Note: the PDK is modified. The flow below ran on ASAP7 with modified .lib files, in which the cells' delays, pin capacitances and power were randomly rescaled. The results are therefore not those of the original ASAP7. The other PDK files (.lef, .gds, wire RC) are unchanged.

## src/rtl/hazard_ctrl_pkg.sv

```systemverilog
// Shared encodings for the hazard unit: divider-sequencer states and ALU
// forward-select codes.
package hazard_ctrl_pkg;

  typedef enum logic [1:0] {
    ST_IDLE = 2'd0,
    ST_RUN  = 2'd1,
    ST_DONE = 2'd2
  } div_state_t;

  localparam logic [1:0] FWD_RF = 2'b00;
  localparam logic [1:0] FWD_W  = 2'b01;
  localparam logic [1:0] FWD_M  = 2'b10;

endpackage

```

## src/rtl/hazard_ctrl_div_seq.sv

```systemverilog
// Divider start/ready sequencer. freeze covers the start cycle plus every
// cycle waiting for the result; DONE blocks the same divide from restarting.
import hazard_ctrl_pkg::*;

module hazard_ctrl_div_seq (
  input  logic clk,
  input  logic rst,
  input  logic div_e,
  input  logic div_ready,
  output logic div_start,
  output logic div_busy,
  output logic freeze
);

  div_state_t state_reg;
  div_state_t state_next;

  always_ff @(posedge clk or negedge rst) begin
    if (!rst) begin
      state_reg <= ST_IDLE;
    end else begin
      state_reg <= state_next;
    end
  end

  always_comb begin
    state_next = state_reg;
    div_start  = 1'b0;
    div_busy   = 1'b0;
    freeze     = 1'b0;
    case (state_reg)
      ST_IDLE: begin
        if (div_e) begin
          div_start  = 1'b1;
          freeze     = 1'b1;
          state_next = ST_RUN;
        end
      end
      ST_RUN: begin
        div_busy = 1'b1;
        freeze   = 1'b1;
        if (div_ready) begin
          state_next = ST_DONE;
        end
      end
      ST_DONE: begin
        state_next = ST_IDLE;
      end
      default: begin
        state_next = ST_IDLE;
      end
    endcase
  end

endmodule

```

## src/rtl/hazard_ctrl.sv

```systemverilog
// Hazard unit for the 5-stage pipeline: forwarding, load-use/branch stalls,
// flushes and divider sequencing. Optional stall counter: HAZARD_STALL_CNT_EN.
import hazard_ctrl_pkg::*;

module hazard_ctrl #(
  parameter int REGW  = 5,
  parameter int CNT_W = 32
) (
  input  logic            clk,
  input  logic            rst,
  input  logic [REGW-1:0] rsD,
  input  logic [REGW-1:0] rtD,
  input  logic [REGW-1:0] rsE,
  input  logic [REGW-1:0] rtE,
  input  logic [REGW-1:0] writeregE,
  input  logic [REGW-1:0] writeregM,
  input  logic [REGW-1:0] writeregW,
  input  logic            regwriteE,
  input  logic            regwriteM,
  input  logic            regwriteW,
  input  logic            memtoregE,
  input  logic            memtoregM,
  input  logic            branchD,
  input  logic            divE,
  input  logic            div_ready,
  output logic            stallF,
  output logic            stallD,
  output logic            stallE,
  output logic            flushE,
  output logic            flushM,
  output logic            forwardaD,
  output logic            forwardbD,
  output logic [1:0]      forwardaE,
  output logic [1:0]      forwardbE,
  output logic            div_start,
  output logic            div_busy
`ifdef HAZARD_STALL_CNT_EN
  ,
  output logic [CNT_W-1:0] stall_cnt
`endif
);

  if (REGW < 1 || CNT_W < 1) begin : g_param_check
    $error("hazard_ctrl: REGW and CNT_W must be positive");
  end

  logic [REGW-1:0] src_e [2];
  logic [REGW-1:0] src_d [2];
  logic [1:0]      fwd_e [2];
  logic            fwd_d [2];

  assign src_e[0] = rsE;
  assign src_e[1] = rtE;
  assign src_d[0] = rsD;
  assign src_d[1] = rtD;

  // Register 0 is hardwired, so it never matches a producer; M beats W.
  for (genvar gi = 0; gi < 2; gi++) begin : g_fwd
    always_comb begin
      fwd_e[gi] = FWD_RF;
      if (src_e[gi] != '0 && regwriteM && src_e[gi] == writeregM) begin
        fwd_e[gi] = FWD_M;
      end else if (src_e[gi] != '0 && regwriteW && src_e[gi] == writeregW) begin
        fwd_e[gi] = FWD_W;
      end
    end
    assign fwd_d[gi] = (src_d[gi] != '0) && regwriteM && (src_d[gi] == writeregM);
  end

  logic lwstall;
  logic branchstall;
  logic hazard_stall;

  assign lwstall     = memtoregE && (rtE == rsD || rtE == rtD);
  assign branchstall = branchD &&
                       ((regwriteE && (writeregE == rsD || writeregE == rtD)) ||
                        (memtoregM && (writeregM == rsD || writeregM == rtD)));
  assign hazard_stall = lwstall || branchstall;

  logic seq_start;
  logic seq_busy;
  logic freeze;

  hazard_ctrl_div_seq u_div_seq (
    .clk       (clk),
    .rst       (rst),
    .div_e     (divE),
    .div_ready (div_ready),
    .div_start (seq_start),
    .div_busy  (seq_busy),
    .freeze    (freeze)
  );

  // A divider freeze overrides and masks the ordinary hazard stalls;
  // every output is forced low combinationally while reset is held.
  always_comb begin
    stallF    = rst && (freeze || hazard_stall);
    stallD    = rst && (freeze || hazard_stall);
    stallE    = rst && freeze;
    flushE    = rst && !freeze && hazard_stall;
    flushM    = rst && freeze;
    forwardaD = rst && fwd_d[0];
    forwardbD = rst && fwd_d[1];
    forwardaE = rst ? fwd_e[0] : FWD_RF;
    forwardbE = rst ? fwd_e[1] : FWD_RF;
    div_start = rst && seq_start;
    div_busy  = rst && seq_busy;
  end

`ifdef HAZARD_STALL_CNT_EN
  logic [CNT_W-1:0] stall_cnt_reg;

  always_ff @(posedge clk or negedge rst) begin
    if (!rst) begin
      stall_cnt_reg <= '0;
    end else if (stallF && stall_cnt_reg != '1) begin
      stall_cnt_reg <= stall_cnt_reg + 1'b1;
    end
  end

  assign stall_cnt = stall_cnt_reg;
`endif

endmodule

```

## config.mk

```make
export PLATFORM = asap7
export DESIGN_NAME = hazard_ctrl
export DESIGN_NICKNAME = d
export VERILOG_FILES = /design/src/rtl/hazard_ctrl_pkg.sv /design/src/rtl/hazard_ctrl_div_seq.sv /design/src/rtl/hazard_ctrl.sv
export SDC_FILE = /design/constraint.sdc
export NUM_CORES = 1
export LEC_CHECK = 0
export ABC_CLOCK_PERIOD_IN_PS = 690
export BC_NLDM_LIB_FILES = /design/modified/asap7sc7p5t_AO_RVT_FF_nldm_211120.lib /design/modified/asap7sc7p5t_INVBUF_RVT_FF_nldm_220122.lib /design/modified/asap7sc7p5t_OA_RVT_FF_nldm_211120.lib /design/modified/asap7sc7p5t_SIMPLE_RVT_FF_nldm_211120.lib /design/modified/asap7sc7p5t_SEQ_RVT_FF_nldm_220123.lib
export BUFFER_PORTS_ARGS = -buffer_cell BUFx2_ASAP7_75t_R
export CORE_MARGIN = 2.5
export CORE_UTILIZATION = 50
export CORNER = BC
export DETAILED_ROUTE_END_ITERATION = 10
export GPL_TIMING_DRIVEN = 1
export PLACE_DENSITY_LB_ADDON = 0.25
export SLEW_MARGIN = 20
export SYNTH_ARGS = -nofsm -noshare
export SYNTH_HDL_FRONTEND = slang
export SYNTH_HIERARCHICAL = 1
export SYNTH_MINIMUM_KEEP_SIZE = 0
export SYNTH_SLANG_ARGS = --single-unit
```

## constraint.sdc

```tcl
# times in ps, capacitances in fF
create_clock -name clk -period 690 [get_ports clk]
set_input_delay 172.5 -clock clk [delete_from_list [all_inputs] [get_ports clk]]
set_output_delay 172.5 -clock clk [all_outputs]
set_load 1 [all_outputs]
```

## asap7_excerpts/config.mk

```make
# Some lines of asap7/config.mk
# A value set with ?= is a default, which the design's own settings replace.
export DONT_USE_CELLS          = *x1p*_ASAP7* *xp*_ASAP7*
export DONT_USE_CELLS          += SDF* ICG*
export PLACE_DENSITY ?= 0.60
export MIN_ROUTING_LAYER       ?= M2
export MIN_CLK_ROUTING_LAYER   ?= M4
export MAX_ROUTING_LAYER       ?= M7
```

## asap7_excerpts/tech.lef

```lef
# Some lines of asap7/lef/asap7_tech_1x_201209.lef
LAYER M2
  TYPE ROUTING ;
  DIRECTION HORIZONTAL ;
  WIDTH 0.018 ;
  PITCH 0.045 0.036 ;
END M2
LAYER M3
  TYPE ROUTING ;
  DIRECTION VERTICAL ;
  PITCH 0.036 ;
  WIDTH 0.018 ;
END M3
LAYER M4
  TYPE ROUTING ;
  DIRECTION HORIZONTAL ;
  PITCH 0.048 ;
  WIDTH 0.024 ;
END M4
LAYER M5
  TYPE ROUTING ;
  DIRECTION VERTICAL ;
  PITCH 0.048 ;
  WIDTH 0.024 ;
END M5
LAYER M6
  TYPE ROUTING ;
  DIRECTION HORIZONTAL ;
  PITCH 0.064 ;
  WIDTH 0.032 ;
END M6
LAYER M7
  TYPE ROUTING ;
  DIRECTION VERTICAL ;
  PITCH 0.064 ;
  WIDTH 0.032 ;
  TYPE ROUTING ;
  DIRECTION VERTICAL ;
END M7
# Some lines of asap7/lef/asap7sc7p5t_28_R_1x_220121a.lef
SITE asap7sc7p5t
  CLASS CORE ;
  SIZE 0.054 BY 0.270 ;
END asap7sc7p5t
```

## asap7_excerpts/setRC.tcl

```tcl
# Some lines of asap7/setRC.tcl
# kohm/um and fF/um, for estimates until the routed wires are extracted.
set_layer_rc -layer M2 -resistance 4.62311E-02 -capacitance 1.84542E-01
set_layer_rc -layer M3 -resistance 3.63251E-02 -capacitance 1.53955E-01
set_layer_rc -layer M4 -resistance 2.03083E-02 -capacitance 1.89434E-01
set_layer_rc -layer M5 -resistance 1.93005E-02 -capacitance 1.71593E-01
set_layer_rc -layer M6 -resistance 1.18619E-02 -capacitance 1.76146E-01
set_layer_rc -layer M7 -resistance 1.25311E-02 -capacitance 1.47030E-01
set_wire_rc -signal -resistance 3.23151E-02 -capacitance 1.73323E-01
set_wire_rc -clock -resistance 5.13971E-02 -capacitance 1.44549E-01
```

## asap7_excerpts/modified/cells.lib

```liberty
/* modified .lib (not the original values) */
/* An excerpt, not the whole library; the values are the modified ones that the flow read. Cells:
   for some kinds of gate, the type with the most instances after synthesis (run 1). It also covers
   part of the worst setup path after synthesis (run 1). Delay tables are given for some arcs of
   that path, cut to the rows and columns near its slews and loads. Where several tables fit an
   arc's edges, the slowest sets its delay; tables that set no delay on this path are left out.
   Further tables are examples, with their first few index points only. Units and nominal
   conditions, the same in each file, are given once. Everything else is left out. */
/* /design/modified/asap7sc7p5t_INVBUF_RVT_FF_nldm_220122.lib (modified) */
library (asap7sc7p5t_INVBUF_RVT_FF_nldm_211120) {
  delay_model : table_lookup;
  capacitive_load_unit (1,ff);
  leakage_power_unit : "1pW";
  time_unit : "1ps";
  voltage_unit : "1V";
  nom_voltage : 0.77;
  lu_table_template (delay_template_7x7_x1) {
    variable_1 : input_net_transition;
    variable_2 : total_output_net_capacitance;
  }
  cell (BUFx2_ASAP7_75t_R) {
    area : 0.0729;
    leakage_power () {
      value : 35.6612;
    }
    pin (Y) {
      direction : output;
      function : "A";
      timing () {
        related_pin : "A";
        timing_sense : positive_unate;
        timing_type : combinational;
        cell_fall (delay_template_7x7_x1) {
          index_1 ("5, 10, 20");
          index_2 ("1.44, 2.88");
          values ( \
            "17.0118, 19.819", \
            "19.0919, 21.9013", \
            "23.0614, 25.8818" \
          );
        }
      }
    }
    pin (A) {
      direction : input;
      capacitance : 0.600124;
    }
  }
  cell (INVx1_ASAP7_75t_R) {
    area : 0.04374;
    leakage_power () {
      value : 26.7453;
    }
    pin (Y) {
      direction : output;
      function : "!A";
      timing () {
        related_pin : "A";
        timing_sense : negative_unate;
        timing_type : combinational;
        cell_rise (delay_template_7x7_x1) {
          index_1 ("5, 10");
          index_2 ("0.72, 1.44");
          values ( \
            "4.42733, 6.11076", \
            "5.68724, 7.54427" \
          );
        }
      }
    }
    pin (A) {
      direction : input;
      capacitance : 0.60167;
    }
  }
}
/* /design/modified/asap7sc7p5t_OA_RVT_FF_nldm_211120.lib (modified) */
library (asap7sc7p5t_OA_RVT_FF_nldm_211120) {
  lu_table_template (delay_template_7x7_x1) {
    variable_1 : input_net_transition;
    variable_2 : total_output_net_capacitance;
  }
  cell (OA211x2_ASAP7_75t_R) {
    area : 0.11664;
    pin (Y) {
      direction : output;
      function : "(A1 * B * C) + (A2 * B * C)";
      timing () {
        related_pin : "A2";
        timing_sense : positive_unate;
        timing_type : combinational;
        cell_fall (delay_template_7x7_x1) {
          index_1 ("5, 10, 20");
          index_2 ("1.44, 2.88");
          values ( \
            "29.6083, 33.3286", \
            "31.3315, 35.037", \
            "35.4002, 39.1061" \
          );
        }
      }
    }
    pin (A1) {
      direction : input;
      capacitance : 0.400463;
    }
    pin (A2) {
      direction : input;
      capacitance : 0.42211;
    }
    pin (B) {
      direction : input;
      capacitance : 0.323393;
    }
    pin (C) {
      direction : input;
      capacitance : 0.330973;
    }
  }
  cell (OA21x2_ASAP7_75t_R) {
    area : 0.10206;
    leakage_power () {
      value : 54.4608;
    }
    pin (Y) {
      direction : output;
      function : "(A1 * B) + (A2 * B)";
      timing () {
        related_pin : "A2";
        timing_sense : positive_unate;
        timing_type : combinational;
        cell_fall (delay_template_7x7_x1) {
          index_1 ("5, 10");
          index_2 ("1.44, 2.88, 5.76");
          values ( \
            "22.4648, 25.7698, 31.2542", \
            "24.3229, 27.5601, 33.0396" \
          );
        }
      }
    }
    pin (A1) {
      direction : input;
      capacitance : 0.457584;
    }
    pin (A2) {
      direction : input;
      capacitance : 0.479883;
    }
    pin (B) {
      direction : input;
      capacitance : 0.470878;
    }
  }
}
/* /design/modified/asap7sc7p5t_SIMPLE_RVT_FF_nldm_211120.lib (modified) */
library (asap7sc7p5t_SIMPLE_RVT_FF_nldm_250407) {
  lu_table_template (delay_template_7x7) {
    variable_1 : input_net_transition;
    variable_2 : total_output_net_capacitance;
  }
  power_lut_template (power_template_7x7) {
    variable_1 : input_transition_time;
    variable_2 : total_output_net_capacitance;
  }
  cell (AND4x1_ASAP7_75t_R) {
    area : 0.10206;
    cell_leakage_power : 51.1132;
    leakage_power () {
      value : 51.1132;
    }
    pin (Y) {
      direction : output;
      function : "(A * B * C * D)";
      internal_power () {
        related_pin : "D";
        rise_power (power_template_7x7) {
          index_1 ("5, 10, 20");
          index_2 ("0.72, 1.44, 2.88");
          values ( \
            "0.616424, 0.628101, 0.647367", \
            "0.600581, 0.612034, 0.630523", \
            "0.583773, 0.593665, 0.61045" \
          );
        }
      }
    }
    pin (A) {
      direction : input;
      capacitance : 0.552376;
    }
    pin (B) {
      direction : input;
      capacitance : 0.515642;
    }
    pin (C) {
      direction : input;
      capacitance : 0.514173;
    }
    pin (D) {
      direction : input;
      capacitance : 0.529247;
    }
  }
  cell (AND5x1_ASAP7_75t_R) {
    area : 0.11664;
    pin (Y) {
      direction : output;
      function : "(A * B * C * D * E)";
      timing () {
        related_pin : "E";
        timing_sense : positive_unate;
        timing_type : combinational;
        cell_fall (delay_template_7x7) {
          index_1 ("5, 10");
          index_2 ("5.76, 11.52");
          values ( \
            "22.8899, 33.5412", \
            "24.2348, 34.8975" \
          );
        }
      }
    }
    pin (A) {
      direction : input;
      capacitance : 0.475256;
    }
    pin (B) {
      direction : input;
      capacitance : 0.437673;
    }
    pin (C) {
      direction : input;
      capacitance : 0.436486;
    }
    pin (D) {
      direction : input;
      capacitance : 0.436215;
    }
    pin (E) {
      direction : input;
      capacitance : 0.47074;
    }
  }
  cell (NAND2x1_ASAP7_75t_R) {
    area : 0.08748;
    cell_leakage_power : 42.3532;
    leakage_power () {
      value : 42.3532;
    }
    pin (Y) {
      direction : output;
      function : "(!A) + (!B)";
      timing () {
        related_pin : "A";
        timing_sense : negative_unate;
        timing_type : combinational;
        cell_rise (delay_template_7x7) {
          index_1 ("5, 10, 20");
          index_2 ("0.72, 1.44, 2.88");
          values ( \
            "8.06514, 10.1475, 14.1953", \
            "9.76974, 11.8645, 15.9399", \
            "12.7861, 15.2785, 19.5146" \
          );
        }
      }
    }
    pin (A) {
      direction : input;
      capacitance : 1.15451;
    }
    pin (B) {
      direction : input;
      capacitance : 1.15619;
    }
  }
  cell (OR3x2_ASAP7_75t_R) {
    area : 0.10206;
    pin (Y) {
      direction : output;
      function : "(A) + (B) + (C)";
      timing () {
        related_pin : "B";
        timing_sense : positive_unate;
        timing_type : combinational;
        cell_fall (delay_template_7x7) {
          index_1 ("10, 20, 40");
          index_2 ("1.44, 2.88");
          values ( \
            "34.4517, 38.4816", \
            "37.5495, 41.5685", \
            "43.3003, 47.3972" \
          );
        }
      }
    }
    pin (A) {
      direction : input;
      capacitance : 0.706937;
    }
    pin (B) {
      direction : input;
      capacitance : 0.662185;
    }
    pin (C) {
      direction : input;
      capacitance : 0.694881;
    }
  }
  cell (OR5x1_ASAP7_75t_R) {
    area : 0.11664;
    cell_leakage_power : 34.486;
    leakage_power () {
      value : 34.486;
    }
    pin (Y) {
      direction : output;
      function : "(A) + (B) + (C) + (D) + (E)";
    }
    pin (A) {
      direction : input;
      capacitance : 0.612727;
    }
    pin (B) {
      direction : input;
      capacitance : 0.564276;
    }
    pin (C) {
      direction : input;
      capacitance : 0.562112;
    }
    pin (D) {
      direction : input;
      capacitance : 0.56255;
    }
    pin (E) {
      direction : input;
      capacitance : 0.606581;
    }
  }
  cell (TIEHIx1_ASAP7_75t_R) {
    area : 0.04374;
    cell_leakage_power : 0.56215;
    leakage_power () {
      value : 0.56215;
    }
    pin (H) {
      direction : output;
      function : "1";
    }
  }
  cell (XNOR2x2_ASAP7_75t_R) {
    area : 0.16038;
    cell_leakage_power : 118.861;
    leakage_power () {
      value : 118.861;
    }
    pin (Y) {
      direction : output;
      function : "(A * B) + (!A * !B)";
      timing () {
        related_pin : "B";
        timing_sense : negative_unate;
        timing_type : combinational;
        when : "!A";
        cell_fall (delay_template_7x7) {
          index_1 ("5, 10");
          index_2 ("1.44, 2.88, 5.76");
          values ( \
            "28.4896, 31.4995, 36.4306", \
            "29.8817, 32.8857, 37.8161" \
          );
        }
      }
      internal_power () {
        related_pin : "B";
        rise_power (power_template_7x7) {
          index_1 ("5, 10, 20");
          index_2 ("1.44, 2.88, 5.76");
          values ( \
            "1.76814, 1.79604, 1.81972", \
            "1.75125, 1.77748, 1.80261", \
            "1.74101, 1.76777, 1.79313" \
          );
        }
      }
    }
    pin (A) {
      direction : input;
      capacitance : 0.919904;
    }
    pin (B) {
      direction : input;
      capacitance : 0.862189;
    }
  }
}
/* /design/modified/asap7sc7p5t_SEQ_RVT_FF_nldm_220123.lib (modified) */
library (asap7sc7p5t_SEQ_RVT_FF_nldm_220123) {
  lu_table_template (delay_template_7x7) {
    variable_1 : input_net_transition;
    variable_2 : total_output_net_capacitance;
  }
  power_lut_template (passive_power_template_7x1) {
    variable_1 : input_transition_time;
  }
  cell (DFFASRHQNx1_ASAP7_75t_R) {
    area : 0.37908;
    leakage_power () {
      value : 114.403;
    }
    pin (QN) {
      direction : output;
      function : "IQN";
      timing () {
        related_pin : "CLK";
        timing_sense : non_unate;
        timing_type : rising_edge;
        cell_rise (delay_template_7x7) {
          index_1 ("5, 10, 20");
          index_2 ("0.72, 1.44, 2.88");
          values ( \
            "42.116, 46.1424, 52.7882", \
            "43.8433, 47.8811, 54.5301", \
            "46.9302, 50.9685, 57.6169" \
          );
        }
      }
    }
    pin (CLK) {
      direction : input;
      capacitance : 0.543404;
      internal_power () {
        when : "(!D * !RESETN * !SETN * !QN)";
        rise_power (passive_power_template_7x1) {
          index_1 ("5, 10, 20");
          values ( \
            "0.665655, 0.656023, 0.646694" \
          );
        }
      }
    }
    pin (D) {
      direction : input;
      capacitance : 0.673303;
    }
    pin (RESETN) {
      direction : input;
      capacitance : 0.867142;
    }
    pin (SETN) {
      direction : input;
      capacitance : 1.25762;
    }
    ff (IQN,IQNN) {
      clear : "!SETN";
      clocked_on : "CLK";
      next_state : "!D";
      preset : "!RESETN";
    }
  }
}
```

# results with the modified .lib
## After elaboration in Yosys (flattened, before gate mapping)

Cells that the tools add are included.

- Flip-flop bits (word level): 2
- Output and inout bits: 13
- Bits of input ports: 45

- Mux-type cells: 13
- Reductions and logical operators: 37
- Equal/unequal tests: 15

Operator list:

| operator | number |
|---|---|
| equality test 5 bit | 12 |
| logical AND 1 bit | 24 |
| nonzero test 5 bit | 4 |
| 2-to-1 mux 2 bit | 6 |
| logical OR 1 bit | 6 |
| 2-to-1 mux 1 bit | 5 |
| != test 2 bit (second input constant) | 2 |
| one-hot mux 2 bit (2 select lines) | 1 |
| equality test 2 x 1 -> 1 bit (second input constant) | 1 |
| logical NOT 2 bit | 1 |
| one-hot mux 1 bit (2 select lines) | 1 |
| AND reduction 2 bit | 1 |
| logical NOT 1 bit | 1 |

## Depth between registers and ports, before layout

Gate-level depths: netlist (run 1).

- Word-level depth: 8
- Gate-level depth with buffers: 6
- Gate-level depth less buffers: 5

## By module

Netlist (run 1), hierarchy kept.

By module, submodules not included:

| module | area an instance (sq um) | cells each | times used |
|---|---|---|---|
| hazard_ctrl | 11.912 | 91 | 1 |
| hazard_ctrl_div_seq | 1.516 | 11 | 1 |

## Worst setup path before layout (run 1)

OpenSTA, ideal clock, no wires.

- Kind: input to output
- Start: in rsD[1]
- End: out stallF
- Cell stages on the path: 6
- Data arrival time: 318.6 ps
- Slack: 198.9 ps
- Path buffers: 1
- Path through: XNOR2x2 AND5x1 OA21x2 OA211x2 OR3x2 BUFx2

- Longest elaborated chain between the ends: 8
- Elaborated cells on any way between the ends: 14
- Those cells by class: eq/ne: 3; reduce/logical: 11

Ends and longest elaborated chain:

| what | RTL line | source |
|---|---|---|
| start, declared | hazard_ctrl.sv:11 | `input logic [REGW-1:0] rsD,` |
| equality test 5 bit (on tied branches) | hazard_ctrl.sv:76, hazard_ctrl.sv:77 |  |
| logical OR 1 bit (on tied branches) | hazard_ctrl.sv:76, hazard_ctrl.sv:77 |  |
| logical AND 1 bit (on tied branches) | hazard_ctrl.sv:76, hazard_ctrl.sv:77 |  |
| logical OR 1 bit | hazard_ctrl.sv:76 | `((regwriteE && (writeregE == rsD \|\| writeregE == rtD)) \|\|` |
| logical AND 1 bit | hazard_ctrl.sv:75 | `assign branchstall = branchD &&` |
| logical OR 1 bit * | hazard_ctrl.sv:78 | `assign hazard_stall = lwstall \|\| branchstall;` |
| logical OR 1 bit * | -- |  |
| logical AND 1 bit * | -- |  |
| end, declared | hazard_ctrl.sv:26 | `output logic stallF,` |

Every way passes the cells marked *; elsewhere a longest branch is shown, timed or not.

## Worst setup path after layout (run 1)

- Start: in writeregM[2]
- End: out stallD

- Longest elaborated chain between the ends: 8
- Elaborated cells on any way between the ends: 9
- Those cells by class: eq/ne: 2; reduce/logical: 7

Ends and longest elaborated chain:

| what | RTL line | source |
|---|---|---|
| start, declared | hazard_ctrl.sv:16 | `input logic [REGW-1:0] writeregM,` |
| equality test 5 bit | hazard_ctrl.sv:77 | `(memtoregM && (writeregM == rsD \|\| writeregM == rtD)));` |
| logical OR 1 bit * | hazard_ctrl.sv:77 |  |
| logical AND 1 bit * | hazard_ctrl.sv:77 |  |
| logical OR 1 bit * | hazard_ctrl.sv:76 |  |
| logical AND 1 bit * | hazard_ctrl.sv:75 |  |
| logical OR 1 bit * | hazard_ctrl.sv:78 |  |
| logical OR 1 bit * | hazard_ctrl.sv:98 | `stallD = rst && (freeze \|\| hazard_stall);` |
| logical AND 1 bit * | hazard_ctrl.sv:98 |  |
| end, declared | hazard_ctrl.sv:27 | `output logic stallD,` |

Marked as above.

## Use of the excerpt's cells after synthesis (run 1)

Cells by type:

| library cell | number | total area (sq um) |
|---|---|---|
| XNOR2x2 | 49 | 7.859 |
| AND4x1 | 8 | 0.816 |
| AND5x1 | 7 | 0.816 |
| OA21x2 | 6 | 0.612 |
| INVx1 | 5 | 0.219 |
| OR5x1 | 4 | 0.467 |
| BUFx2 | 3 | 0.219 |
| DFFASRHQNx1 | 2 | 0.758 |
| OA211x2 | 2 | 0.233 |
| OR3x2 | 1 | 0.102 |
| NAND2x1 | 1 | 0.087 |
| TIEHIx1 | 1 | 0.044 |
| types not in the excerpt (5) | 13 | 1.196 |
| all cells | 102 | 13.428 |

## Worst setup path after synthesis (run 1), arc by arc

OpenSTA, ideal clock, no wires.

- Kind: input to output
- Arrival at the input port: 172.5 ps

Arc by arc:

| library cell | pins | edge in and out | input slew (ps) | fanout | output load (fF) | cell delay (ps) |
|---|---|---|---|---|---|---|
| XNOR2x2 | B -> Y | rise -> fall | 0.0 | 1 | 0.46 | 25.0 |
| AND5x1 | E -> Y | fall -> fall | 7.2 | 2 | 0.98 | 14.6 |
| OA21x2 | A2 -> Y | fall -> fall | 6.5 | 1 | 0.42 | 20.7 |
| OA211x2 | A2 -> Y | fall -> fall | 7.4 | 2 | 1.12 | 29.6 |
| OR3x2 | B -> Y | fall -> fall | 13.9 | 2 | 1.60 | 36.1 |
| BUFx2 | A -> Y | fall -> fall | 14.5 | 1 | 1.00 | 20.0 |

- Data arrival time: 318.6 ps
- Data required time: 517.5 ps
- Slack: 198.9 ps

# results with the modified .lib
==> flow_metrics.env, run 1 <==
export IMPL_post_place_ws_ps=170.3
export IMPL_h_tree_depth=1
export IMPL_ys_types=17
export IMPL_yosysWarnings=33
export IMPL_grt_max_degree=14
export IMPL_synth_seq_cells=2
export IMPL_drtPass1Iterations=2
export IMPL_drt_iter0_markers=12
export IMPL_ff_latch_area_um2=0.7582
export IMPL_path_max_fanout=4
export IMPL_final_core_util=0.7433
export IMPL_slew_viol_final=0
export IMPL_gp_congestion=0.4893
export IMPL_viasPerCell=6.118
export IMPL_cp_slowest_cell="OR3x2"
export IMPL_cp_required_ps=518
export IMPL_avgSynthCellArea_um2=0.1316
export IMPL_n_antenna_cell=0
export IMPL_maxCapViolCount=0
export IMPL_cts_buffer_depth=2
export IMPL_crit_chain="BUFx2, XNOR2x2, AND5x1, OA21x2, OA211x2, OR3x2, BUFx2"
export IMPL_p_leak_nw=9.309
export IMPL_cts_sinks=2
export IMPL_synth_flop_cell="DFFASRHQNx1"
export IMPL_numCtsBuffers=3
export IMPL_path_clk_slew_ps=7
export IMPL_synth_top_area_share=0.5852
export IMPL_synth_commonest_cells="XNOR2x2, AND4x1, AND5x1"
export IMPL_grt_pass1_wl_um=611
export IMPL_grt_pass1_vias=1231
export IMPL_fin_crit_ps=519.2
export IMPL_hpwl_um=386.4
export IMPL_grt_ovfl_total=0
export IMPL_async_reset_ff_frac=1.000
export IMPL_die_height_um=10.18
export IMPL_min_path_type="flip-flop to flip-flop"
export IMPL_start_util=0.5386
export IMPL_synthTopCellsByArea="XNOR2x2, AND4x1, AND5x1"
export IMPL_fp_dieW_um=10.18
export IMPL_path_delay_family="compound AO/OA/AOI/OAI gates"
export IMPL_irDropWorstVdd_mv=2.648
export IMPL_fin_ws_ps=170.8
export IMPL_fin_nets=206
export IMPL_hold_ws_ps=49.36
export IMPL_p_per_area_mw_per_mm2=4386
export IMPL_dr_total_vias=1193
export IMPL_hold_viol_final=0
export IMPL_cp_common_cell="BUFx2"
export IMPL_port_buffer_count=57
export IMPL_clockRootBuffer="BUFx2"
export IMPL_critPathMaxStageDelay_ps=35
export IMPL_core_um2=24.93
export IMPL_cp_buffers_inverters=2
export IMPL_slew_headroom=0.8848
export IMPL_ant_nets=0
export IMPL_drc=0
export IMPL_largest_register_ffs=2
export IMPL_fin_skew_ps=0.7765
export IMPL_ios=58
export IMPL_multi_input_comb_area_um2=11.98
export IMPL_cp_end_kind="output port"
export IMPL_rsz0062_at_grt="no"
export IMPL_areaGrowthSynthToFinish_pct=38.00
export IMPL_finalSetupTns_ps=0
export IMPL_setup_viol=0
export IMPL_synthCells=102
export IMPL_cts_tree="done"
export IMPL_rows=18
export IMPL_fmax_mhz=1926
export IMPL_status="completed"
export IMPL_layout_drive_gt1_share=0.7925
export IMPL_crit_arrival_ps=347
export IMPL_wl_um=413
export IMPL_worstSkewPairLatency_ps=31
export IMPL_dieArea_um2=103.7
export IMPL_finalCritPeriodShare=0.7525
export IMPL_post_drt_wl_per_cell_um=2.118
export IMPL_synth_area_um2=13.43
export IMPL_grt_util_all_layers=0.04746
export IMPL_cts_setup_buffers=0
export IMPL_ctsHoldBuffers=0
export IMPL_synth_most_common_cell="XNOR2x2"
export IMPL_synth_area_leader_cell="XNOR2x2"
export IMPL_startpoint_type="primary input"
export IMPL_worst_pin_slew_ps=36.87
export IMPL_yosysSeqAreaShare=0.05646
export IMPL_fillers=140
export IMPL_cts_resized_gates=0
export IMPL_path_class="primary input to output port"
==> cell usage in the layout (no fill, tap or decap) <==
| master | n |
|---|---|
| XNOR2x2 | 49 |
| BUFx2 | 60 |
| INVx1 | 5 |
| AND4x1 | 8 |
| AND2x2 | 6 |
| OA21x2 | 6 |
| AND5x1 | 7 |
| OR3x2 | 1 |
| AND4x2 | 1 |
| INVx2 | 1 |
| OA211x2 | 2 |
| TIEHIx1 | 2 |
| OR5x1 | 4 |
| NAND2x1 | 1 |
| DFFASRHQNx1 | 2 |
| AND3x1 | 4 |
==> metrics by stage <==
| step | std cells | total power, W | instance area, um^2 |
|---|---|---|---|
| floorplan | 103 | 0.00005573 | 13.47 |
| global placement | 192 | 0.00006922 | 18.31 |
| detailed placement | 192 | 0.00006994 | 18.31 |
| CTS | 195 | 0.00008170 | 18.53 |
| global route | 195 | 0.00008385 | 18.53 |
| finish | 195 | 0.00008127 | 18.53 |
==> cell type report <==
type                            count  area share
Multi-Input combinational cell     89      0.6467
Timing Repair Buffer               57      0.2242
Tap cell                           36     0.05665
Sequential cell                     2     0.04091
Inverter                            6     0.01495
Clock buffer                        3     0.01180
Tie cell                            2    0.004721
==> final timing paths <==
path                                                         start                                  to  slack [ps]  cells after the start
worst max-delay path                                  writeregM[2]                              stallD         171                      7
worst min-delay path            u_div_seq/state_reg[1]$_DFFE_PN0P_  u_div_seq/state_reg[1]$_DFFE_PN0P_          49                      1
worst max register to register  u_div_seq/state_reg[0]$_DFFE_PN0P_  u_div_seq/state_reg[0]$_DFFE_PN0P_         566                      3
worst min register to register  u_div_seq/state_reg[1]$_DFFE_PN0P_  u_div_seq/state_reg[1]$_DFFE_PN0P_          49                      1
max in group asynchronous                                      rst  u_div_seq/state_reg[1]$_DFFE_PN0P_         537                      1
min in group asynchronous                                      rst  u_div_seq/state_reg[0]$_DFFE_PN0P_         143                      1
==> cell families after synthesis <==
group,synth area share
other,0.003257
xor gates and xnor gates,0.5852
and+or+nand+nor,0.2443
AOI/OAI and AO/OA,0.06298
buffers and inverters,0.04777
DFF,0.05646
==> worst reg2reg max path, delay by kind of cell (launching register included) <==
kind,cells,stage delay (ps)
buffers and inverters,1,9
DFF,1,52
AOI/OAI and AO/OA,2,48
==> where the power goes <==
group	internal (W)	switching (W)
sequential	0.0000120	0.00000142
combinational	0.0000422	0.0000139
clock	0.00000941	0.00000230
total	0.0000637	0.0000176
==> layer usage <==
metal / vias to the layer above / wire, um / GRT usage / part of all wire
M7: - / 0 / 0 / 0
M6: 0 / 0 / 0 / 0
M5: 0 / 60 / 0.04230 / 0.15
M4: 40 / 55 / 0.03307 / 0.13
M3: 88 / 177 / 0.08859 / 0.43
M2: 592 / 120 / 0.07260 / 0.29
M1: 473 / - / - / -
(Power assumes the default switching activity.)
==> run 2: changes to the inputs <==
--- a/config.mk
+++ b/config.mk
@@ -5,11 +5,11 @@
 export SDC_FILE = /design/constraint.sdc
 export NUM_CORES = 1
 export LEC_CHECK = 0
-export ABC_CLOCK_PERIOD_IN_PS = 690
+export ABC_CLOCK_PERIOD_IN_PS = 510
 export BC_NLDM_LIB_FILES = /design/modified/asap7sc7p5t_AO_RVT_FF_nldm_211120.lib /design/modified/asap7sc7p5t_INVBUF_RVT_FF_nldm_220122.lib /design/modified/asap7sc7p5t_OA_RVT_FF_nldm_211120.lib /design/modified/asap7sc7p5t_SIMPLE_RVT_FF_nldm_211120.lib /design/modified/asap7sc7p5t_SEQ_RVT_FF_nldm_220123.lib
 export BUFFER_PORTS_ARGS = -buffer_cell BUFx2_ASAP7_75t_R
 export CORE_MARGIN = 2.5
-export CORE_UTILIZATION = 50
+export CORE_UTILIZATION = 46
 export CORNER = BC
 export DETAILED_ROUTE_END_ITERATION = 10
 export GPL_TIMING_DRIVEN = 1
==> constraint.sdc (replaced) <==
# times in ps, capacitances in fF
create_clock -name clk -period 510 [get_ports clk]
set_input_delay 127.5 -clock clk [delete_from_list [all_inputs] [get_ports clk]]
set_output_delay 127.5 -clock clk [all_outputs]
set_load 1 [all_outputs]
# results with the modified .lib
==> run 2 against run 1 <==
  * Sequential cell count stayed put
  * Clock power is 39% higher
  * Critical path depth stayed put
  * Worst hold slack better by 0.94 ps
  * Die area is 4.4% higher
  * First-iteration DRC count is 67% lower
  * Largest power group unchanged
  * Highest routed layer unchanged
==> flow_metrics.env, run 2 (synthesis gave the netlist of run 1 again) <==
export IMPL_viasPerCell=6.162
export IMPL_slew_headroom=0.8795
export IMPL_die_height_um=10.40
export IMPL_dieArea_um2=108.2
export IMPL_startpoint_type="primary input"
export IMPL_h_tree_depth=1
export IMPL_rsz0062_at_grt="no"
export IMPL_cp_common_cell="BUFx2"
export IMPL_grt_ovfl_total=0
export IMPL_cts_tree="done"
export IMPL_gp_congestion=0.4757
export IMPL_cts_resized_gates=0
export IMPL_cp_end_kind="output port"
export IMPL_port_buffer_count=57
export IMPL_fp_dieW_um=10.40
export IMPL_wl_um=422
export IMPL_path_delay_family="compound AO/OA/AOI/OAI gates"
export IMPL_hpwl_um=388.2
export IMPL_areaGrowthSynthToFinish_pct=38.44
export IMPL_fin_nets=206
export IMPL_path_class="primary input to output port"
export IMPL_seq_power_share=0.165
export IMPL_switching_share=0.2208
export IMPL_cp_buffers_inverters=2
export IMPL_crit_arrival_ps=301
export IMPL_fin_crit_ps=428.1
export IMPL_wl_m3_um=173
export IMPL_start_util=0.4896
export IMPL_clockRootBuffer="BUFx2"
export IMPL_cts_sinks=2
export IMPL_ant_nets=0
export IMPL_post_drt_wl_per_cell_um=2.142
export IMPL_cts_buffer_depth=2
export IMPL_final_cell_mix="BUFx2, XNOR2x2, AND4x1, AND5x1"
export IMPL_path_max_fanout=4
export IMPL_stdcell_count=197
export IMPL_fmax_mhz=2336
export IMPL_cts_setup_buffers=0
export IMPL_m2_length_um=122
export IMPL_power_w=0.0001105
export IMPL_grt_util_all_layers=0.04558
export IMPL_dr_total_vias=1214
export IMPL_hold_viol_final=0
export IMPL_largest_register_ffs=2
export IMPL_finalSetupTns_ps=0
export IMPL_min_path_type="flip-flop to flip-flop"
export IMPL_worst_pin_slew_ps=38.54
export IMPL_crit_chain="BUFx2, XNOR2x2, AND5x1, OA21x2, OA211x2, OR3x2, BUFx2"
export IMPL_fin_skew_ps=0.7142
export IMPL_place_area_um2=18.37
export IMPL_ctsHoldBuffers=0
export IMPL_path_clk_slew_ps=7
export IMPL_grt_pass1_vias=1284
export IMPL_n_antenna_cell=0
export IMPL_p_switching_w=0.00002441
export IMPL_p_leak_nw=9.309
export IMPL_numCtsBuffers=3
export IMPL_setup_viol=0
export IMPL_ios=58
export IMPL_finalInstanceArea_um2=18.59
export IMPL_p_int_w=0.00008612
export IMPL_grt_max_degree=14
export IMPL_pwr_share_comb=0.688
export IMPL_cp_required_ps=383
export IMPL_wl_m4_um=59
export IMPL_rows=19
export IMPL_drtPass1Iterations=3
export IMPL_core_um2=27.43
export IMPL_drc=0
export IMPL_p_clk_frac=0.147
export IMPL_status="completed"
export IMPL_worstSkewPairLatency_ps=32
export IMPL_critPathMaxStageDelay_ps=35
export IMPL_p_per_area_mw_per_mm2=5946
export IMPL_drt_iter0_markers=4
export IMPL_finalCritPeriodShare=0.8393
export IMPL_cp_slowest_cell="OR3x2"
export IMPL_fillers=161
export IMPL_slew_viol_final=0
export IMPL_irDropWorstVdd_mv=4.088
export IMPL_maxCapViolCount=0
export IMPL_layout_drive_gt1_share=0.7925
export IMPL_grt_pass1_wl_um=627
export IMPL_final_common_cell="BUFx2"
export IMPL_place_inst=194
==> run 2: worst paths after layout <==
| kind | from | to | slack [ps] | depth (start not counted) |
|---|---|---|---|---|
| max | writeregM[1] | stallF | 82 | 7 |
| min | u_div_seq/state_reg[1]$_DFFE_PN0P_ | u_div_seq/state_reg[1]$_DFFE_PN0P_ | 50 | 1 |
| max reg2reg | u_div_seq/state_reg[0]$_DFFE_PN0P_ | u_div_seq/state_reg[0]$_DFFE_PN0P_ | 385 | 3 |
| min reg2reg | u_div_seq/state_reg[1]$_DFFE_PN0P_ | u_div_seq/state_reg[1]$_DFFE_PN0P_ | 50 | 1 |
| max in group asynchronous | rst | u_div_seq/state_reg[1]$_DFFE_PN0P_ | 403 | 1 |
| min in group asynchronous | rst | u_div_seq/state_reg[0]$_DFFE_PN0P_ | 97 | 1 |
==> run 2: through the flow <==
stage / util / setup WS [ps] / hold WS [ps]
after detailed placement: 0.6699 / 81.12 / 49.27
after CTS: 0.6778 / 81.12 / 49.74
after global placement: 0.6699 / 82.29 / 48.23
after global routing: 0.6778 / 76.87 / 52.02
after floorplan: - / 108.9 / 45.34
final: 0.6778 / 81.93 / 50.30
==> run 2: final cells by class <==
type                            instances  area [um^2]  area share
Multi-Input combinational cell         89        11.98      0.6447
Timing Repair Buffer                   57        4.155      0.2235
Tap cell                               38        1.108     0.05961
Sequential cell                         2       0.7582     0.04078
Inverter                                6       0.2770     0.01490
Clock buffer                            3       0.2187     0.01176
Tie cell                                2      0.08748    0.004706
==> run 2: power by group through the flow <==
stage                     sequential [W]  combinational [W]  clock [W]
after floorplan                0.0000180          0.0000574          0
after global placement         0.0000183          0.0000754          0
after detailed placement       0.0000184          0.0000763          0
after CTS                      0.0000182          0.0000764  0.0000163
after global routing           0.0000184          0.0000783  0.0000165
final                          0.0000182          0.0000760  0.0000163
==> run 2: layer usage <==
layer | global-route usage | part of all wire | vias to the layer above
M6 | 0 | 0 | 0
M7 | 0 | 0 | -
M4 | 0.03656 | 0.14 | 38
M1 | - | - | 473
M3 | 0.07837 | 0.41 | 86
M2 | 0.07019 | 0.29 | 617
M5 | 0.04398 | 0.16 | 0
==> run 2: worst reg2reg max path, stage delays in order, from the launching register on <==
cell and delay (ps):
DFFASRHQNx1 52, INVx2 10, OA21x2 25, OA21x2 23
==> run 3: changes to the inputs <==
--- a/config.mk
+++ b/config.mk
@@ -5,11 +5,12 @@
 export SDC_FILE = /design/constraint.sdc
 export NUM_CORES = 1
 export LEC_CHECK = 0
-export ABC_CLOCK_PERIOD_IN_PS = 510
+export ABC_AREA = 1
+export ABC_CLOCK_PERIOD_IN_PS = 420
 export BC_NLDM_LIB_FILES = /design/modified/asap7sc7p5t_AO_RVT_FF_nldm_211120.lib /design/modified/asap7sc7p5t_INVBUF_RVT_FF_nldm_220122.lib /design/modified/asap7sc7p5t_OA_RVT_FF_nldm_211120.lib /design/modified/asap7sc7p5t_SIMPLE_RVT_FF_nldm_211120.lib /design/modified/asap7sc7p5t_SEQ_RVT_FF_nldm_220123.lib
 export BUFFER_PORTS_ARGS = -buffer_cell BUFx2_ASAP7_75t_R
 export CORE_MARGIN = 2.5
-export CORE_UTILIZATION = 46
+export CORE_UTILIZATION = 49
 export CORNER = BC
 export DETAILED_ROUTE_END_ITERATION = 10
 export GPL_TIMING_DRIVEN = 1
==> constraint.sdc (replaced) <==
# times in ps, capacitances in fF
create_clock -name clk -period 420 [get_ports clk]
set_input_delay 105 -clock clk [delete_from_list [all_inputs] [get_ports clk]]
set_output_delay 105 -clock clk [all_outputs]
set_load 1 [all_outputs]
# results with the modified .lib
==> run 3 against run 2 <==
  * Sequential power hardly changed
  * Largest power group unchanged
  * Sequential share of layout area is 0.60 points lower
  * Design area is 17% higher
  * Clock power up 18%
  * First-iteration DRC count rose to 9.3 times the previous value
  * Synthesized cell count increased by 53%
  * Sequential cell count is the same
==> flow_metrics.env, run 3 <==
export IMPL_synth_top_area_share=0.2140
export IMPL_yosysSeqAreaShare=0.04598
export IMPL_cp_slowest_cell="BUFx2"
export IMPL_synth_comb_area_leader="simple AND/OR/NAND/NOR gates"
export IMPL_start_util=0.5335
export IMPL_critPathMaxStageDelay_ps=23
export IMPL_min_path_type="flip-flop to flip-flop"
export IMPL_ant_nets=0
export IMPL_rsz0062_at_grt="no"
export IMPL_drt_iter0_markers=37
export IMPL_fin_nets=261
export IMPL_hold_viol_final=0
export IMPL_clockRootBuffer="BUFx2"
export IMPL_cp_required_ps=315
export IMPL_dieArea_um2=116.7
export IMPL_grt_max_degree=13
export IMPL_cts_setup_buffers=0
export IMPL_p_switching_w=0.00003818
export IMPL_crit_chain="BUFx2, INVx1, AOI22x1, AND3x1, NAND2x1, AOI21x1, INVx2, NAND2x1, AOI21x1, AOI21x1, BUFx2"
export IMPL_core_um2=30.91
export IMPL_hpwl_um=462.5
export IMPL_synth_most_common_cell="INVx1"
export IMPL_finalSetupTns_ps=0
export IMPL_synthCells=156
export IMPL_n_antenna_cell=0
export IMPL_synthTopCellsByArea="XNOR2x2, AOI22x1, INVx1"
export IMPL_ios=58
export IMPL_p_int_w=0.00009615
export IMPL_drtPass1Iterations=4
export IMPL_die_height_um=10.80
export IMPL_grt_util_all_layers=0.05215
export IMPL_slew_headroom=0.8770
export IMPL_status="completed"
export IMPL_startpoint_type="primary input"
export IMPL_seq_power_share=0.137
export IMPL_worstSkewPairLatency_ps=31
export IMPL_synth_compound_area_frac=0.2555
export IMPL_cts_resized_gates=0
export IMPL_setup_viol=0
export IMPL_rows=20
export IMPL_final_cell_mix="BUFx2, INVx1, XNOR2x2, NAND2x1, AOI22x1"
export IMPL_p_per_area_mw_per_mm2=6167
export IMPL_async_reset_ff_frac=1.000
export IMPL_cts_sinks=2
export IMPL_pwr_share_comb=0.719
export IMPL_yosysWarnings=33
export IMPL_fin_skew_ps=1.010
export IMPL_ctsHoldBuffers=0
export IMPL_final_common_cell="BUFx2"
export IMPL_yosys_area_share_simple=0.3192
export IMPL_synth_area_um2=16.49
export IMPL_maxCapViolCount=0
export IMPL_post_drt_wl_per_cell_um=1.984
export IMPL_wl_m3_um=226
export IMPL_m2_length_um=149
export IMPL_grt_pass1_vias=1636
export IMPL_irDropWorstVdd_mv=5.717
export IMPL_ys_types=30
export IMPL_synth_area_leader_cell="XNOR2x2"
export IMPL_crit_arrival_ps=239
export IMPL_cts_tree="done"
export IMPL_finalCritPeriodShare=0.8179
export IMPL_fp_dieW_um=10.80
export IMPL_cts_buffer_depth=2
export IMPL_h_tree_depth=1
export IMPL_grt_pass1_wl_um=767
export IMPL_fin_crit_ps=343.5
export IMPL_wl_m4_um=69
export IMPL_avgSynthCellArea_um2=0.1057
export IMPL_layout_drive_gt1_share=0.4813
export IMPL_yosys_area_share_xor_xnor=0.2449
export IMPL_viasPerCell=6.224
export IMPL_slew_viol_final=0
export IMPL_gp_congestion=0.4831
export IMPL_grt_ovfl_total=0
export IMPL_path_max_fanout=5
export IMPL_synth_commonest_cells="INVx1, XNOR2x2, NAND2x1"
export IMPL_cp_end_kind="output port"
export IMPL_final_core_util=0.7047
export IMPL_path_class="primary input to output port"
export IMPL_areaGrowthSynthToFinish_pct=32.10
export IMPL_worst_pin_slew_ps=39.36
export IMPL_p_leak_nw=8.789
export IMPL_synth_seq_cells=2
export IMPL_hold_ws_ps=48.71
export IMPL_dr_total_vias=1581
export IMPL_drc=0
export IMPL_synthAdderAreaFrac=0
export IMPL_synth_flop_cell="DFFASRHQNx1"
export IMPL_wl_um=504
export IMPL_cp_common_cell="AOI21x1"
export IMPL_port_buffer_count=57
export IMPL_largest_register_ffs=2
export IMPL_fmax_mhz=2911
export IMPL_path_clk_slew_ps=7
export IMPL_switching_share=0.2842
export IMPL_p_clk_frac=0.144
export IMPL_numCtsBuffers=3
export IMPL_fillers=163
[run 3: layer usage]
metal	vias to the layer above	GRT usage	share of wire
M1	631	-	-
M2	800	0.09177	0.30
M3	114	0.1039	0.45
M4	36	0.02761	0.14
M5	0	0.03247	0.12
M6	0	0	0
M7	-	0	0
[run 3: path summary, 6_finish.rpt]
check,from,end,slack [ps],depth (start not counted)
setup / recovery,rsD[4],stallD,76,11
max in group asynchronous,rst,u_div_seq/state_reg[0]$_DFFE_PN0P_,334,1
hold / removal,u_div_seq/state_reg[0]$_DFFE_PN0P_,u_div_seq/state_reg[1]$_DFFE_PN0P_,49,2
setup reg to reg,u_div_seq/state_reg[1]$_DFFE_PN0P_,u_div_seq/state_reg[0]$_DFFE_PN0P_,319,2
hold reg to reg,u_div_seq/state_reg[0]$_DFFE_PN0P_,u_div_seq/state_reg[1]$_DFFE_PN0P_,49,2
min in group asynchronous,rst,u_div_seq/state_reg[1]$_DFFE_PN0P_,76,1
[run 3: critical path, delay by kind of cell]
kind            cells  cell delay (ps)
simple gates        3               35
compound gates      4               35
buf+inv             4               62
[run 3: stage by stage]
step	power, W	area [um^2]	setup slack (ps)	instances
2_1_floorplan	0.00008571	16.53	99.22	157
3_3_place_gp	0.0001139	21.56	77.91	251
3_5_place_dp	0.0001153	21.56	76.83	251
4_1_cts	0.0001349	21.78	76.96	254
5_1_grt	0.0001385	21.78	70.22	254
6_report	0.0001343	21.78	76.48	254
[run 3: cell families after synthesis]
logic type | Yosys count
simple gates | 53
buf+inv | 44
compound gates | 31
xor+xnor | 25
flops | 2
other cells | 1
[run 3: area by class of cell]
| type | instances | area (um^2) | area share |
|---|---|---|---|
| clock buffers | 3 | 0.2187 | 0.01004 |
| inverters | 41 | 1.881 | 0.08635 |
| multi-input cells | 109 | 13.52 | 0.6205 |
| flip-flops and latches | 2 | 0.7582 | 0.03481 |
| well taps | 40 | 1.166 | 0.05355 |
| tie cells | 2 | 0.08748 | 0.004016 |
| repair buffers | 57 | 4.155 | 0.1908 |
[run 3: power groups by stage]
stage               clock network (W)  registers, W  logic [W]
floorplan                           0     0.0000183  0.0000674
global placement                    0     0.0000185  0.0000954
detailed placement                  0     0.0000186  0.0000968
CTS                         0.0000196     0.0000184  0.0000969
global route                0.0000202     0.0000185  0.0000997
finish                      0.0000193     0.0000184  0.0000966
